### src/rtl/move_sequencer.sv
// Active-piece sequencer: serialises moves and gravity into one predictor op at a time,
// commits accepted results, locks failed drops into the settled field and respawns.
module move_sequencer #(
    parameter logic [4:0] SPAWN_X = 5'd8,
    parameter logic [4:0] SPAWN_Y = 5'd0
) (
    input  logic         i_clk,
    input  logic         i_rst,
    input  logic         i_req_left,
    input  logic         i_req_right,
    input  logic         i_req_rot,
    input  logic         i_grav_tick,
    input  logic [0:15]  i_next_block,
    input  logic         i_pred_ok,
    input  logic [0:15]  i_pred_block,
    input  logic [0:399] i_merge_field,
    output logic [2:0]   o_pred_op,
    output logic [4:0]   o_pred_x,
    output logic [4:0]   o_pred_y,
    output logic [0:15]  o_block,
    output logic [0:399] o_field,
    output logic         o_lock_pulse,
    output logic         o_busy,
    output logic         o_game_over
);

    typedef enum logic [2:0] {
        S_IDLE,
        S_EVAL,
        S_LOCK,
        S_SPAWN,
        S_SCHK,
        S_OVER
    } state_t;

    localparam logic [2:0] OP_NONE  = 3'd0;
    localparam logic [2:0] OP_LEFT  = 3'd1;
    localparam logic [2:0] OP_RIGHT = 3'd2;
    localparam logic [2:0] OP_ROT   = 3'd3;
    localparam logic [2:0] OP_DOWN  = 3'd4;
    localparam logic [2:0] OP_SPAWN = 3'd5;

    state_t       r_state;
    state_t       w_next_state;
    logic [2:0]   r_pred_op;
    logic [2:0]   w_pred_op;
    logic [4:0]   r_x;
    logic [4:0]   w_x;
    logic [4:0]   r_y;
    logic [4:0]   w_y;
    logic [0:15]  r_block;
    logic [0:15]  w_block;
    logic [0:399] r_field;
    logic [0:399] w_field;
    logic [3:0]   r_pending;
    logic [3:0]   w_pending;
    logic [3:0]   w_issue;
    logic [3:0]   w_req;
    logic         r_lock_pulse;
    logic         r_busy;
    logic         r_game_over;

    // Pending bit order doubles as issue priority: down, rotate, left, right.
    assign w_req = {i_grav_tick, i_req_rot, i_req_left, i_req_right};

    always_ff @(posedge i_clk or posedge i_rst) begin
        if (i_rst) begin
            r_state <= S_SPAWN;
        end else begin
            r_state <= w_next_state;
        end
    end

    always_comb begin
        w_next_state = r_state;
        w_pred_op    = OP_NONE;
        w_x          = r_x;
        w_y          = r_y;
        w_block      = r_block;
        w_field      = r_field;
        w_issue      = 4'b0000;
        case (r_state)
            S_IDLE: begin
                if (r_pending[3]) begin
                    w_pred_op = OP_DOWN;
                    w_issue   = 4'b1000;
                end else if (r_pending[2]) begin
                    w_pred_op = OP_ROT;
                    w_issue   = 4'b0100;
                end else if (r_pending[1]) begin
                    w_pred_op = OP_LEFT;
                    w_issue   = 4'b0010;
                end else if (r_pending[0]) begin
                    w_pred_op = OP_RIGHT;
                    w_issue   = 4'b0001;
                end
                if (r_pending != 4'b0000) begin
                    w_next_state = S_EVAL;
                end
            end
            S_EVAL: begin
                w_next_state = S_IDLE;
                if (i_pred_ok) begin
                    case (r_pred_op)
                        OP_LEFT:  w_x = r_x - 5'd1;
                        OP_RIGHT: w_x = r_x + 5'd1;
                        OP_ROT:   w_block = i_pred_block;
                        OP_DOWN:  w_y = r_y + 5'd1;
                        default:  w_x = r_x;
                    endcase
                end else if (r_pred_op == OP_DOWN) begin
                    w_next_state = S_LOCK;
                end
            end
            S_LOCK: begin
                w_field      = i_merge_field;
                w_next_state = S_SPAWN;
            end
            S_SPAWN: begin
                w_block      = i_next_block;
                w_x          = SPAWN_X;
                w_y          = SPAWN_Y;
                w_pred_op    = OP_SPAWN;
                w_next_state = S_SCHK;
            end
            S_SCHK: begin
                w_next_state = i_pred_ok ? S_IDLE : S_OVER;
            end
            default: begin
                w_next_state = S_OVER;
            end
        endcase

        // Moves queued before a lock belong to the old piece, so LOCK discards them.
        if (r_state == S_LOCK || r_state == S_OVER) begin
            w_pending = 4'b0000;
        end else begin
            w_pending = (r_pending & ~w_issue) | w_req;
        end
    end

    // Status flags are registered from the next state so they line up with r_state.
    always_ff @(posedge i_clk or posedge i_rst) begin
        if (i_rst) begin
            r_pred_op    <= OP_NONE;
            r_x          <= SPAWN_X;
            r_y          <= SPAWN_Y;
            r_block      <= '0;
            r_field      <= '0;
            r_pending    <= 4'b0000;
            r_lock_pulse <= 1'b0;
            r_busy       <= 1'b0;
            r_game_over  <= 1'b0;
        end else begin
            r_pred_op    <= w_pred_op;
            r_x          <= w_x;
            r_y          <= w_y;
            r_block      <= w_block;
            r_field      <= w_field;
            r_pending    <= w_pending;
            r_lock_pulse <= (w_next_state == S_LOCK);
            r_busy       <= (w_next_state != S_IDLE) && (w_next_state != S_OVER);
            r_game_over  <= (w_next_state == S_OVER);
        end
    end

    assign o_pred_op    = r_pred_op;
    assign o_pred_x     = r_x;
    assign o_pred_y     = r_y;
    assign o_block      = r_block;
    assign o_field      = r_field;
    assign o_lock_pulse = r_lock_pulse;
    assign o_busy       = r_busy;
    assign o_game_over  = r_game_over;

endmodule
### config.mk
export PLATFORM = ihp-sg13g2
export DESIGN_NAME = move_sequencer
export DESIGN_NICKNAME = d
export VERILOG_FILES = /design/src/rtl/move_sequencer.sv
export SDC_FILE = /design/constraint.sdc
export NUM_CORES = 1
export LEC_CHECK = 0
export BUFFER_PORTS_ARGS = -buffer_cell sg13g2_buf_1
export CORE_MARGIN = 24
export CORE_UTILIZATION = 48
export DETAILED_ROUTE_END_ITERATION = 16
export PLACE_DENSITY_LB_ADDON = 0.05
export SYNTH_ARGS = -nofsm -noshare
export SYNTH_HDL_FRONTEND = slang
export SYNTH_SLANG_ARGS = --single-unit
### constraint.sdc
create_clock -name i_clk -period 13.3 [get_ports i_clk]
set_clock_uncertainty 0.2 [all_clocks]
set_input_delay 2.66 -clock i_clk [delete_from_list [all_inputs] [get_ports i_clk]]
set_output_delay 2.66 -clock i_clk [all_outputs]
set_load 0.02 [all_outputs]
==> results.md, run 1 <==
- Post-DRT Antenna Nets: 0
- Final Instance Area: 0.04046 mm2
- Crit start category: primary input
- I/O pin count: 871
- Static leakage: 1925 nW
- Internal power consumption: 0.003873 W
- Per-instance average area after synthesis: 30.44 um2
- Chip Height: 308.6 um
- Layout Utilization: 60.51%
- Final max-slew violation count: 0
- Number of buffers added on ports: 870
- Worst reg2reg path endpoint: o_field[206]
- Combined flip-flop and latch cell area: 0.02151 mm2
- CTS buffer count: 64
- Count of maximum capacitance violations: 0
- P_sw: 0.001396 W
- Netlist cell types: 35
- TritonCTS clock tree: done
- Post-synthesis instance area: 0.03260 mm2
- Part of the total power dissipated in sequential elements: 54.4%
- Max-fanout violation count: 0
- Highest net fanout along the worst path: 8
- Class of the most critical setup path: primary input to async pin
- Final hold violations: 0
- Endpoint required time on the critical path: 13.27 ns
- Buffer levels on the longest clock path: 3
- Unrepaired setup endpoints after global routing: no
- Yosys warns: 1
- Leading register cell type out of synthesis: sg13g2_dfrbpq_1
- Core Footprint: 0.06687 mm2
- Layout overhead on the synthesized area: 24.12%
- Clock-pin slew on the worst setup and hold paths: 0.03 ns
- #FFs+latches synth: 439
- Routability congestion estimate from global placement: 0.6435
- WHS Path Cells: 2
- CTS H-tree lvls: 3
- Final hold slack: 0.08268 ns
- Outcome: finished clean
- Post-route DRC: 0
- Class of the tightest hold or removal check: flop to flop
- Length in cells of the worst reg-to-reg path: 10
- DIE AREA: 0.09523 mm2
- Number of search-and-repair iterations in the first detailed-routing pass: 4
- Cts repair resizes: 0
- Die width: 308.6 um
- Routed via count: 12203
- Total routing usage reported by global routing: 11.94%
- Hpwl dp: 78.45 mm
- Total clock sinks: 439
- Total Routed Length: 90.81 mm
- Max IR drop VDD: 0.002378 V
- Comb pwr share: 26.3%
- Total Negative Setup Slacks: 0 ns
- Number of tap instances: 0
- Period utilisation layout: 33.57%
- Sw Ratio: 26.49%
- Number of placement rows: 68
- Number of buffers inserted to repair setup after CTS: 0
- Leading cell types by total area after synthesis: sg13g2_dfrbpq_1 (66%), sg13g2_mux2_1 (22%), sg13g2_buf_16 (6.0%)
- Startpoint of the most critical hold path: o_block[11]
- Placed inst area: 0.03770 mm2
- Worst skew pair latency: 0.34 ns
- GRT Residual Overflow: 0
- Clock power frac: 19.4%
- Source of the worst register-to-register timing path: r_state[2]
- Number of global-route vias before repair: 13691
- Top cell type by total area after synthesis: sg13g2_dfrbpq_1
- Crit path time final: 4.465 ns
- Register-to-register setup slack: 10.76 ns
- Area share of the largest cell type after synthesis: 65.97%
- Number of nets in the synthesized netlist: 1510
- Crit path DAT: 4.43 ns
- Mean number of vias per cell: 5.844
- Starting DRT DRC Count: 461
- P per Cell Area: 130.3 mW/mm2
- Share of layout cells above drive strength 1: 3.640%
- Remaining max-slew budget at the tightest pin: 86.82%
- Clock Root Buffer: sg13g2_buf_8
- Highest clock rate: 0.2240 GHz
- Global-route wire length before repair: 121.9 mm
- # fillers: 3304
- Post-CTS Hold Fix Bufs: 0
- Initial cell density of the core: 48.75%
- Final-stage net count: 2527
- Antenna diode count: 0
- Antenna violations before repair: 0
- Register area share after synthesis: 65.97%
- Sink of the worst hold path: o_block[11]
- Endpoints failing setup: 0
- Area of the multi-input gates: 0.008802 mm2
- Mapped Cells: 1071
- Largest net degree at the start of global routing: 9
- Critical path endpoint category: async pin
- Routed WL per cell: 43.49 um
- Transition time at the pin with the least slew margin: 0.3305 ns
-- layout by cell type (no fill, tap or decap), drive strengths merged --
cell    Yosys  routed
inv         8       9
dfrbpq    439     439
nor2b       4       4
and4        1       1
o21ai      30      30
nand2      25      25
nand2b      5       5
nor3        3       3
a21o        6       6
or3         2       2
nand4       3       3
nand3       4       4
buf        62    1078
and3        1       1
or2         3       3
xnor2       2       2
nand3b      1       1
a22oi       2       2
nor2       16      16
and2       21      21
a21oi      26      26
mux2      403     403
nor4        4       4
-- power by group through the flow --
| stage | clock network [W] | logic (W) | registers [W] |
|---|---|---|---|
| 4_1_cts | 0.00103 | 0.00140 | 0.00287 |
| 3_3_place_gp | 0 | 0.00140 | 0.00288 |
| 3_5_place_dp | 0 | 0.00140 | 0.00287 |
| 5_1_grt | 0.00108 | 0.00148 | 0.00291 |
| 2_1_floorplan | 0 | 0.000623 | 0.00319 |
| 6_report | 0.00102 | 0.00138 | 0.00287 |
-- flip-flops by register name, indices dropped and copies added (netlist names) --
name and flops:
o_game_over 1, o_field 400, o_lock_pulse 1, o_busy 1, o_pred_y 5, r_pending 4, r_state 3, o_block 16
o_pred_op 3, o_pred_x 5
-- worst max path at each step --
| stage | from | endpoint | slack, ns | cells past startpoint |
|---|---|---|---|---|
| 6_report | i_rst | o_field[35] | 8.84 | 9 |
| 5_1_grt | i_rst | o_field[21] | 8.69 | 9 |
| 4_1_cts | i_rst | o_field[35] | 8.80 | 9 |
| 3_5_place_dp | i_rst | o_field[246] | 8.43 | 9 |
| 3_3_place_gp | i_rst | o_field[21] | 8.45 | 9 |
| 2_1_floorplan | i_rst | o_block[0] | 2.85 | 1 |
-- Yosys cell counts, drive strengths merged, types with 2 or more instances --
library cell,n
nor4,4
mux2,403
nand2b,5
nand3,4
a21oi,26
o21ai,30
dfrbpq,439
nand2,25
a22oi,2
or2,3
inv,8
buf,62
nor2b,4
nand4,3
and2,21
or3,2
xnor2,2
a21o,6
nor3,3
nor2,16
-- layer usage --
metal	up-vias	global-route usage (%)	routed length, um
Metal5	-	0	54
Metal4	2	0.4907	2289
Metal3	155	20.23	42970
Metal2	5882	27.78	45500
Metal1	6164	-	-
-- area by class of cell --
cell class / count / area share [%]
timing repair buffer: 1013 / 18.17
clock buffer: 65 / 6.803
multi-input combinational: 562 / 21.75
clock inverter: 1 / 0.01345
sequential: 439 / 53.15
inverter: 8 / 0.1076
-- logic make-up (layout without fill, tap and decap cells) --
kind of cell / after synthesis / in the layout / synth area share [%]
buf+inv: 70 / 1087 / 7.024
xor+xnor: 2 / 2 / 0.08906
simple gates: 93 / 93 / 2.599
compound gates: 64 / 64 / 1.876
flops: 439 / 439 / 65.97
mux: 403 / 403 / 22.44
-- metrics by stage --
step	setup WS, ns	power (W)	cells
6_report	8.835	0.005271	2088
5_1_grt	8.692	0.005469	2088
4_1_cts	8.797	0.005291	2088
3_5_place_dp	8.432	0.004269	2022
3_3_place_gp	8.450	0.004273	2022
2_1_floorplan	2.853	0.003813	1071
-- worst max-delay path, cell delays in order --
cell and delay [ns]:
sg13g2_buf_1 0.05, sg13g2_inv_1 0.11, sg13g2_buf_1 0.20, sg13g2_buf_1 0.20
sg13g2_buf_1 0.24, sg13g2_buf_1 0.23, sg13g2_buf_1 0.24, sg13g2_buf_1 0.24
sg13g2_buf_1 0.25
Power figures use the tool's default switching activity.
==> inputs of run 2 (changes only) <==
- CORE_UTILIZATION: 48 -> 44
- clock period: 13.3 -> 4.1 ns (I/O delays scaled with it)
==> run 2 against run 1 <==
Worst hold slack is essentially flat. Largest cell class unchanged. Via count grew 0.32%. Non-clock buffer count grew 4. Clock power grew to 3.2 times the previous value. Cell count grew 0.19%. Flip-flop and latch count is the same. Global-route usage shrank 0.56 points. Setup slack lost 6.9 ns. Cell area is essentially flat. Power grew to 3.2 times the previous value. Register-to-register slack lost 8.8 ns. Sequential power grew to 3.2 times the previous value.
==> results.md, run 2 (synthesized netlist as in run 1, its figures left out) <==
- Antenna diode count: 0 (unchanged)
- Number of global-route vias before repair: 13895 (+1.5%)
- # fillers: 3799 (+15%)
- Layout Utilization: 55.45% (-5.1 points)
- Post-DRT Antenna Nets: 0 (unchanged)
- Count of maximum capacitance violations: 0 (unchanged)
- Most common library cell in the layout ignoring fill and taps: sg13g2_buf_1
- Highest net fanout along the worst path: 8 (unchanged)
- Total clock sinks: 439 (unchanged)
- Post-route DRC: 0 (unchanged)
- Outcome: finished clean
- Mean number of vias per cell: 5.852 (+0.13%)
- Layout overhead on the synthesized area: 24.25% (about the same)
- Number of buffers inserted to repair setup after CTS: 0 (unchanged)
- Unrepaired setup endpoints after global routing: no
- Chip Height: 320.2 um (+3.8%)
- Number of tap instances: 0 (unchanged)
- Clock-pin slew on the worst setup and hold paths: 0.03 ns (about the same)
- Number of placement rows: 71 (+4.4%)
- Worst skew pair latency: 0.35 ns (about the same)
- Routed via count: 12242 (+0.32%)
- Max IR drop VDD: 0.004354 V (+83%)
- Length of routed Metal4 wiring: 2.316 mm (+1.2%)
- Total routing usage reported by global routing: 11.38% (-0.56 points)
- Post-CTS Hold Fix Bufs: 0 (unchanged)
- Routed WL per cell: 44.34 um (+2.0%)
- Number of buffers added on ports: 870 (unchanged)
- Metal2 wire length: 46.42 mm (+2.0%)
- CTS H-tree lvls: 3 (unchanged)
- Sum of Metal3 wire segment lengths after detailed routing: 44.01 mm (+2.4%)
- DIE AREA: 0.1025 mm2 (+7.6%)
- Total Negative Setup Slacks: 0 ns (unchanged)
- GRT Residual Overflow: 0 (unchanged)
- TritonCTS clock tree: done
- Hpwl dp: 80.38 mm (+2.5%)
- Largest net degree at the start of global routing: 9 (unchanged)
- Remaining max-slew budget at the tightest pin: 87.01% (+0.19 points)
- Static leakage: 2309 nW (+20%)
- Number of search-and-repair iterations in the first detailed-routing pass: 6 (+2)
- Period utilisation layout: 51.98%
- Max-fanout violation count: 0 (unchanged)
- Share of layout cells above drive strength 1: 3.824% (+0.18 points)
- Final-stage net count: 2531 (+0.16%)
- Crit path time final: 2.131 ns
- Cts repair resizes: 0 (unchanged)
- Endpoint required time on the critical path: 4.12 ns (-9.15 ns)
- Total Routed Length: 92.76 mm (+2.1%)
- Clock Root Buffer: sg13g2_buf_8
- Class of the tightest hold or removal check: flop to flop
- Die width: 320.2 um (+3.8%)
- Core Footprint: 0.07304 mm2 (+9.2%)
- Buffer levels on the longest clock path: 3 (unchanged)
- Initial cell density of the core: 44.63% (-4.1 points)
- CTS buffer count: 64 (unchanged)
- Highest clock rate: 0.4692 GHz
- Critical path endpoint category: flop
- Endpoints failing setup: 0 (unchanged)
- Crit path DAT: 2.15 ns (-2.28 ns)
- Starting DRT DRC Count: 562 (+22%)
- Class of the most critical setup path: flop to flop
- Antenna violations before repair: 1 (+1)
- Commonest cells after routing, fill and taps aside: sg13g2_buf_1 (1014), sg13g2_dfrbpq_1 (439), sg13g2_mux2_1 (402)
- Max FFs per register: 400 (unchanged)
- Transition time at the pin with the least slew margin: 0.3257 ns (-0.004793 ns)
- Routability congestion estimate from global placement: 0.6459 (+0.37%)
- Final max-slew violation count: 0 (unchanged)
- P per Cell Area: 421.9 mW/mm2 (+220%)
- I/O pin count: 871 (unchanged)
- Global-route wire length before repair: 125.0 mm (+2.5%)
- Final hold violations: 0 (unchanged)
- Crit start category: flop
## run 2: stage by stage
stage          hold slack [ns]  total power, W  setup slack (ns)  cell area [um2]  instances
2_1_floorplan          0.07121         0.01221            0.9816            32600       1071
3_3_place_gp           0.07004         0.01386             1.648            37740       2026
3_5_place_dp           0.07719         0.01386             1.637            37740       2026
4_1_cts                0.08503         0.01719             1.925            40500       2092
5_1_grt                0.09915         0.01774             1.782            40500       2092
6_report               0.08226         0.01709             1.969            40500       2092
## run 2: critical path: stages, from the launching register on
cell             delay (ns)
sg13g2_dfrbpq_1        0.23
sg13g2_nand2b_2        0.17
sg13g2_nor2_2          0.14
sg13g2_buf_1           0.20
sg13g2_buf_1           0.18
sg13g2_buf_1           0.21
sg13g2_buf_1           0.22
sg13g2_buf_1           0.25
sg13g2_mux2_1          0.21
## run 2: final timing paths
check | depth (start not counted) | slack [ns] | start | to
min in group asynchronous | 3 | 0.73 | i_rst | o_field[87]
setup / recovery | 8 | 1.97 | r_state[2] | o_field[393]
setup reg to reg | 8 | 1.97 | r_state[2] | o_field[393]
max in group asynchronous | 6 | 2.05 | i_rst | o_field[137]
hold reg to reg | 2 | 0.08 | o_block[0] | o_block[0]
hold / removal | 2 | 0.08 | o_block[0] | o_block[0]
## run 2: power breakdown
group | internal (W) | total [W] | switching, W
Sequential | 0.00852 | 0.00926 | 0.000736
Clock | 0.00213 | 0.00331 | 0.00118
Combinational | 0.00191 | 0.00452 | 0.00261
Total | 0.0126 | 0.0171 | 0.00452
## run 2: routing by layer
layer / GRT usage, % / vias to the layer above / part of all wire, %
Metal5: 0 / - / 0.015
Metal1: - / 6172 / -
Metal4: 0.09511 / 2 / 2.5
Metal3: 19.43 / 160 / 47
Metal2: 26.67 / 5908 / 50
## run 2: cell type report
cell class	instances	area (um2)	share of cell area (%)
clock buffers	65	2752	6.796
clock inverters	1	5.443	0.01344
inverters	8	48.99	0.1210
multi-input cells	562	8802	21.73
flip-flops and latches	439	21510	53.10
repair buffers	1017	7386	18.24
==> inputs of run 3 (changes only) <==
- CORE_UTILIZATION: 44 -> 48
- clock period: 4.1 -> 2.1 ns (I/O delays scaled with it)
==> run 3 against run 2 <==
First-iteration DRC count increased by 2.7%. Via count rose by 0.22%. Register-to-register slack got worse by 1.5 ns. Combinational power up 98%. Global-route usage is 0.69 points higher. Die area down 7.1%. Power rose by 96%. Critical path depth down 2. Worst hold slack lost 0.046 ns. Largest power group unchanged.
==> results.md, run 3 (synthesized netlist as in run 1, its figures left out) <==
- Outcome: finished clean
- Layout Utilization: 61.46% (+6.0 points)
- Endpoint required time on the critical path: 2.13 ns (-1.99 ns)
- TritonCTS clock tree: done
- Combined flip-flop and latch cell area: 0.02151 mm2 (unchanged)
- Buffer levels on the longest clock path: 3 (unchanged)
- Antenna diode count: 0 (unchanged)
- Number of buffers inserted to repair setup after CTS: 0 (unchanged)
- GRT Residual Overflow: 0 (unchanged)
- Die width: 308.6 um (-3.6%)
- Critical path endpoint category: flop
- Overall power consumption: 0.03350 W (+96%)
- # fillers: 3273 (-14%)
- DIE AREA: 0.09523 mm2 (-7.1%)
- CTS buffer count: 64 (unchanged)
- Sum of Metal3 wire segment lengths after detailed routing: 43.55 mm (-1.1%)
- Number of search-and-repair iterations in the first detailed-routing pass: 4 (-2)
- Metal2 usage: 28.35% (+1.7 points)
- Clock-pin slew on the worst setup and hold paths: 0.03 ns (about the same)
- Worst skew pair latency: 0.35 ns (about the same)
- I/O pin count: 871 (unchanged)
- Routed via count: 12269 (+0.22%)
- Max-fanout violation count: 0 (unchanged)
- Number of placement rows: 68 (-4.2%)
- Mean number of vias per cell: 5.771 (-1.4%)
- Routed WL per cell: 43.19 um (-2.6%)
- Endpoints failing setup: 0 (unchanged)
- Register-to-register setup slack: 0.42 ns (-1.54 ns)
- Core Footprint: 0.06687 mm2 (-8.4%)
- Number of buffers added on ports: 870 (unchanged)
- Cell count after placement: 2058 (+1.6%)
- Clock Root Buffer: sg13g2_buf_8
- Final hold violations: 0 (unchanged)
- Remaining max-slew budget at the tightest pin: 87.91% (+0.90 points)
- Antenna violations before repair: 0 (-1)
- Final hold slack: 0.03637 ns (-0.04589 ns)
- Max IR drop VDD: 0.007844 V (+80%)
- Layout overhead on the synthesized area: 26.08%
- Largest net degree at the start of global routing: 9 (unchanged)
- Length of routed Metal4 wiring: 2.024 mm (-13%)
- Number of tap instances: 0 (unchanged)
- Transition time at the pin with the least slew margin: 0.3031 ns (-0.02260 ns)
- Final max-slew violation count: 0 (unchanged)
- Highest-utilization routing layer at the global route stage: Metal2
- Total clock sinks: 439 (unchanged)
- Post-DRT Antenna Nets: 0 (unchanged)
- Metal2 wire length: 46.19 mm (-0.49%)
- Share of layout cells above drive strength 1: 5.550% (+1.7 points)
- Most common library cell in the layout ignoring fill and taps: sg13g2_buf_1
- Max FFs per register: 400 (unchanged)
- Highest clock rate: 0.5969 GHz (+27%)
- Crit start category: flop
- Final-stage net count: 2565 (+1.3%)
- Routability congestion estimate from global placement: 0.6603 (+2.2%)
- Class of the most critical setup path: flop to flop
- Initial cell density of the core: 48.75% (+4.1 points)
- Total Routed Length: 91.82 mm (-1.0%)
- P per Cell Area: 815.2 mW/mm2 (+93%)
- Highest net fanout along the worst path: 7 (-1)
- Total routing usage reported by global routing: 12.07% (+0.69 points)
- Global-route wire length before repair: 122.6 mm (-1.9%)
- Static leakage: 1906 nW (-17%)
- Period utilisation layout: 79.78% (+28 points)
- Area of the multi-input gates: 0.008802 mm2 (unchanged)
- Starting DRT DRC Count: 577 (+2.7%)
- Count of maximum capacitance violations: 0 (unchanged)
- CTS H-tree lvls: 3 (unchanged)
- Unrepaired setup endpoints after global routing: no
- Total Negative Setup Slacks: 0 ns (unchanged)
- Non-filler cells, final: 2126 (+1.6%)
- Hpwl dp: 79.32 mm (-1.3%)
- Class of the tightest hold or removal check: primary input to flop
- Commonest cells after routing, fill and taps aside: sg13g2_buf_1 (1008), sg13g2_dfrbpq_1 (439), sg13g2_mux2_1 (402)
- Crit path DAT: 1.70 ns (-0.45 ns)
- Crit path time final: 1.675 ns (-0.4559 ns)
- Post-route DRC: 0 (unchanged)
- Global-route Metal3 utilization: 20.56% (+1.1 points)
- Chip Height: 308.6 um (-3.6%)
- Number of global-route vias before repair: 13590 (-2.2%)
- Metal4 demand-to-capacity share in global routing: 0.1081% (+0.013 points)
==> run 3: changes by cell type in the layout (fill, tap and decap cells not counted), sizes merged <==
cell         before   now
dlygate4sd3       0     2
buf            1082  1114
==> run 3: final cells by class <==
cell class | instances | area share [%]
clock buffer | 65 | 6.697
clock inverter | 1 | 0.01324
inverter | 8 | 0.1369
multi-input combinational | 562 | 21.42
sequential | 439 | 52.33
timing repair buffer | 1051 | 19.41
==> run 3: what timing repair did <==
item	in CTS	in global routing
resized for setup	0	0
endpoints found under the hold margin	0	2
hold buffers	0	2
==> run 3: power by group <==
part	total (W)	internal, W	switching, W
logic	0.00897	0.00386	0.00511
clock network	0.00649	0.00416	0.00232
registers	0.0180	0.0166	0.00141
==> run 3: worst paths after layout <==
| check | cells after the start | startpoint | end |
|---|---|---|---|
| max | 6 | r_state[2] | o_field[232] |
| min | 3 | i_req_rot | r_pending[2] |
| max reg2reg | 6 | r_state[2] | o_field[232] |
| min reg2reg | 2 | o_block[11] | o_block[11] |
| max in group asynchronous | 5 | i_rst | o_field[21] |
| min in group asynchronous | 3 | i_rst | o_field[347] |
==> run 3: layer usage <==
layer / up-vias / share of wire (%)
Metal1: 6249 / -
Metal2: 5846 / 50
Metal3: 172 / 47
Metal4: 2 / 2.2
Metal5: - / 0.056
==> run 3: worst max-delay path: stages (launching register included) <==
cell,delay [ns]
sg13g2_dfrbpq_1,0.22
sg13g2_nand2b_2,0.17
sg13g2_nor2_2,0.24
sg13g2_buf_8,0.16
sg13g2_buf_1,0.17
sg13g2_buf_1,0.20
sg13g2_mux2_1,0.19
==> run 3: through the flow <==
stage               worst slack (ns)  cell area, um2
finish                        0.4247           41100
global route                  0.3323           41100
CTS                           0.4060           41070
detailed placement            0.3894           38310
global placement              0.4411           38310
floorplan                     0.3066           32610
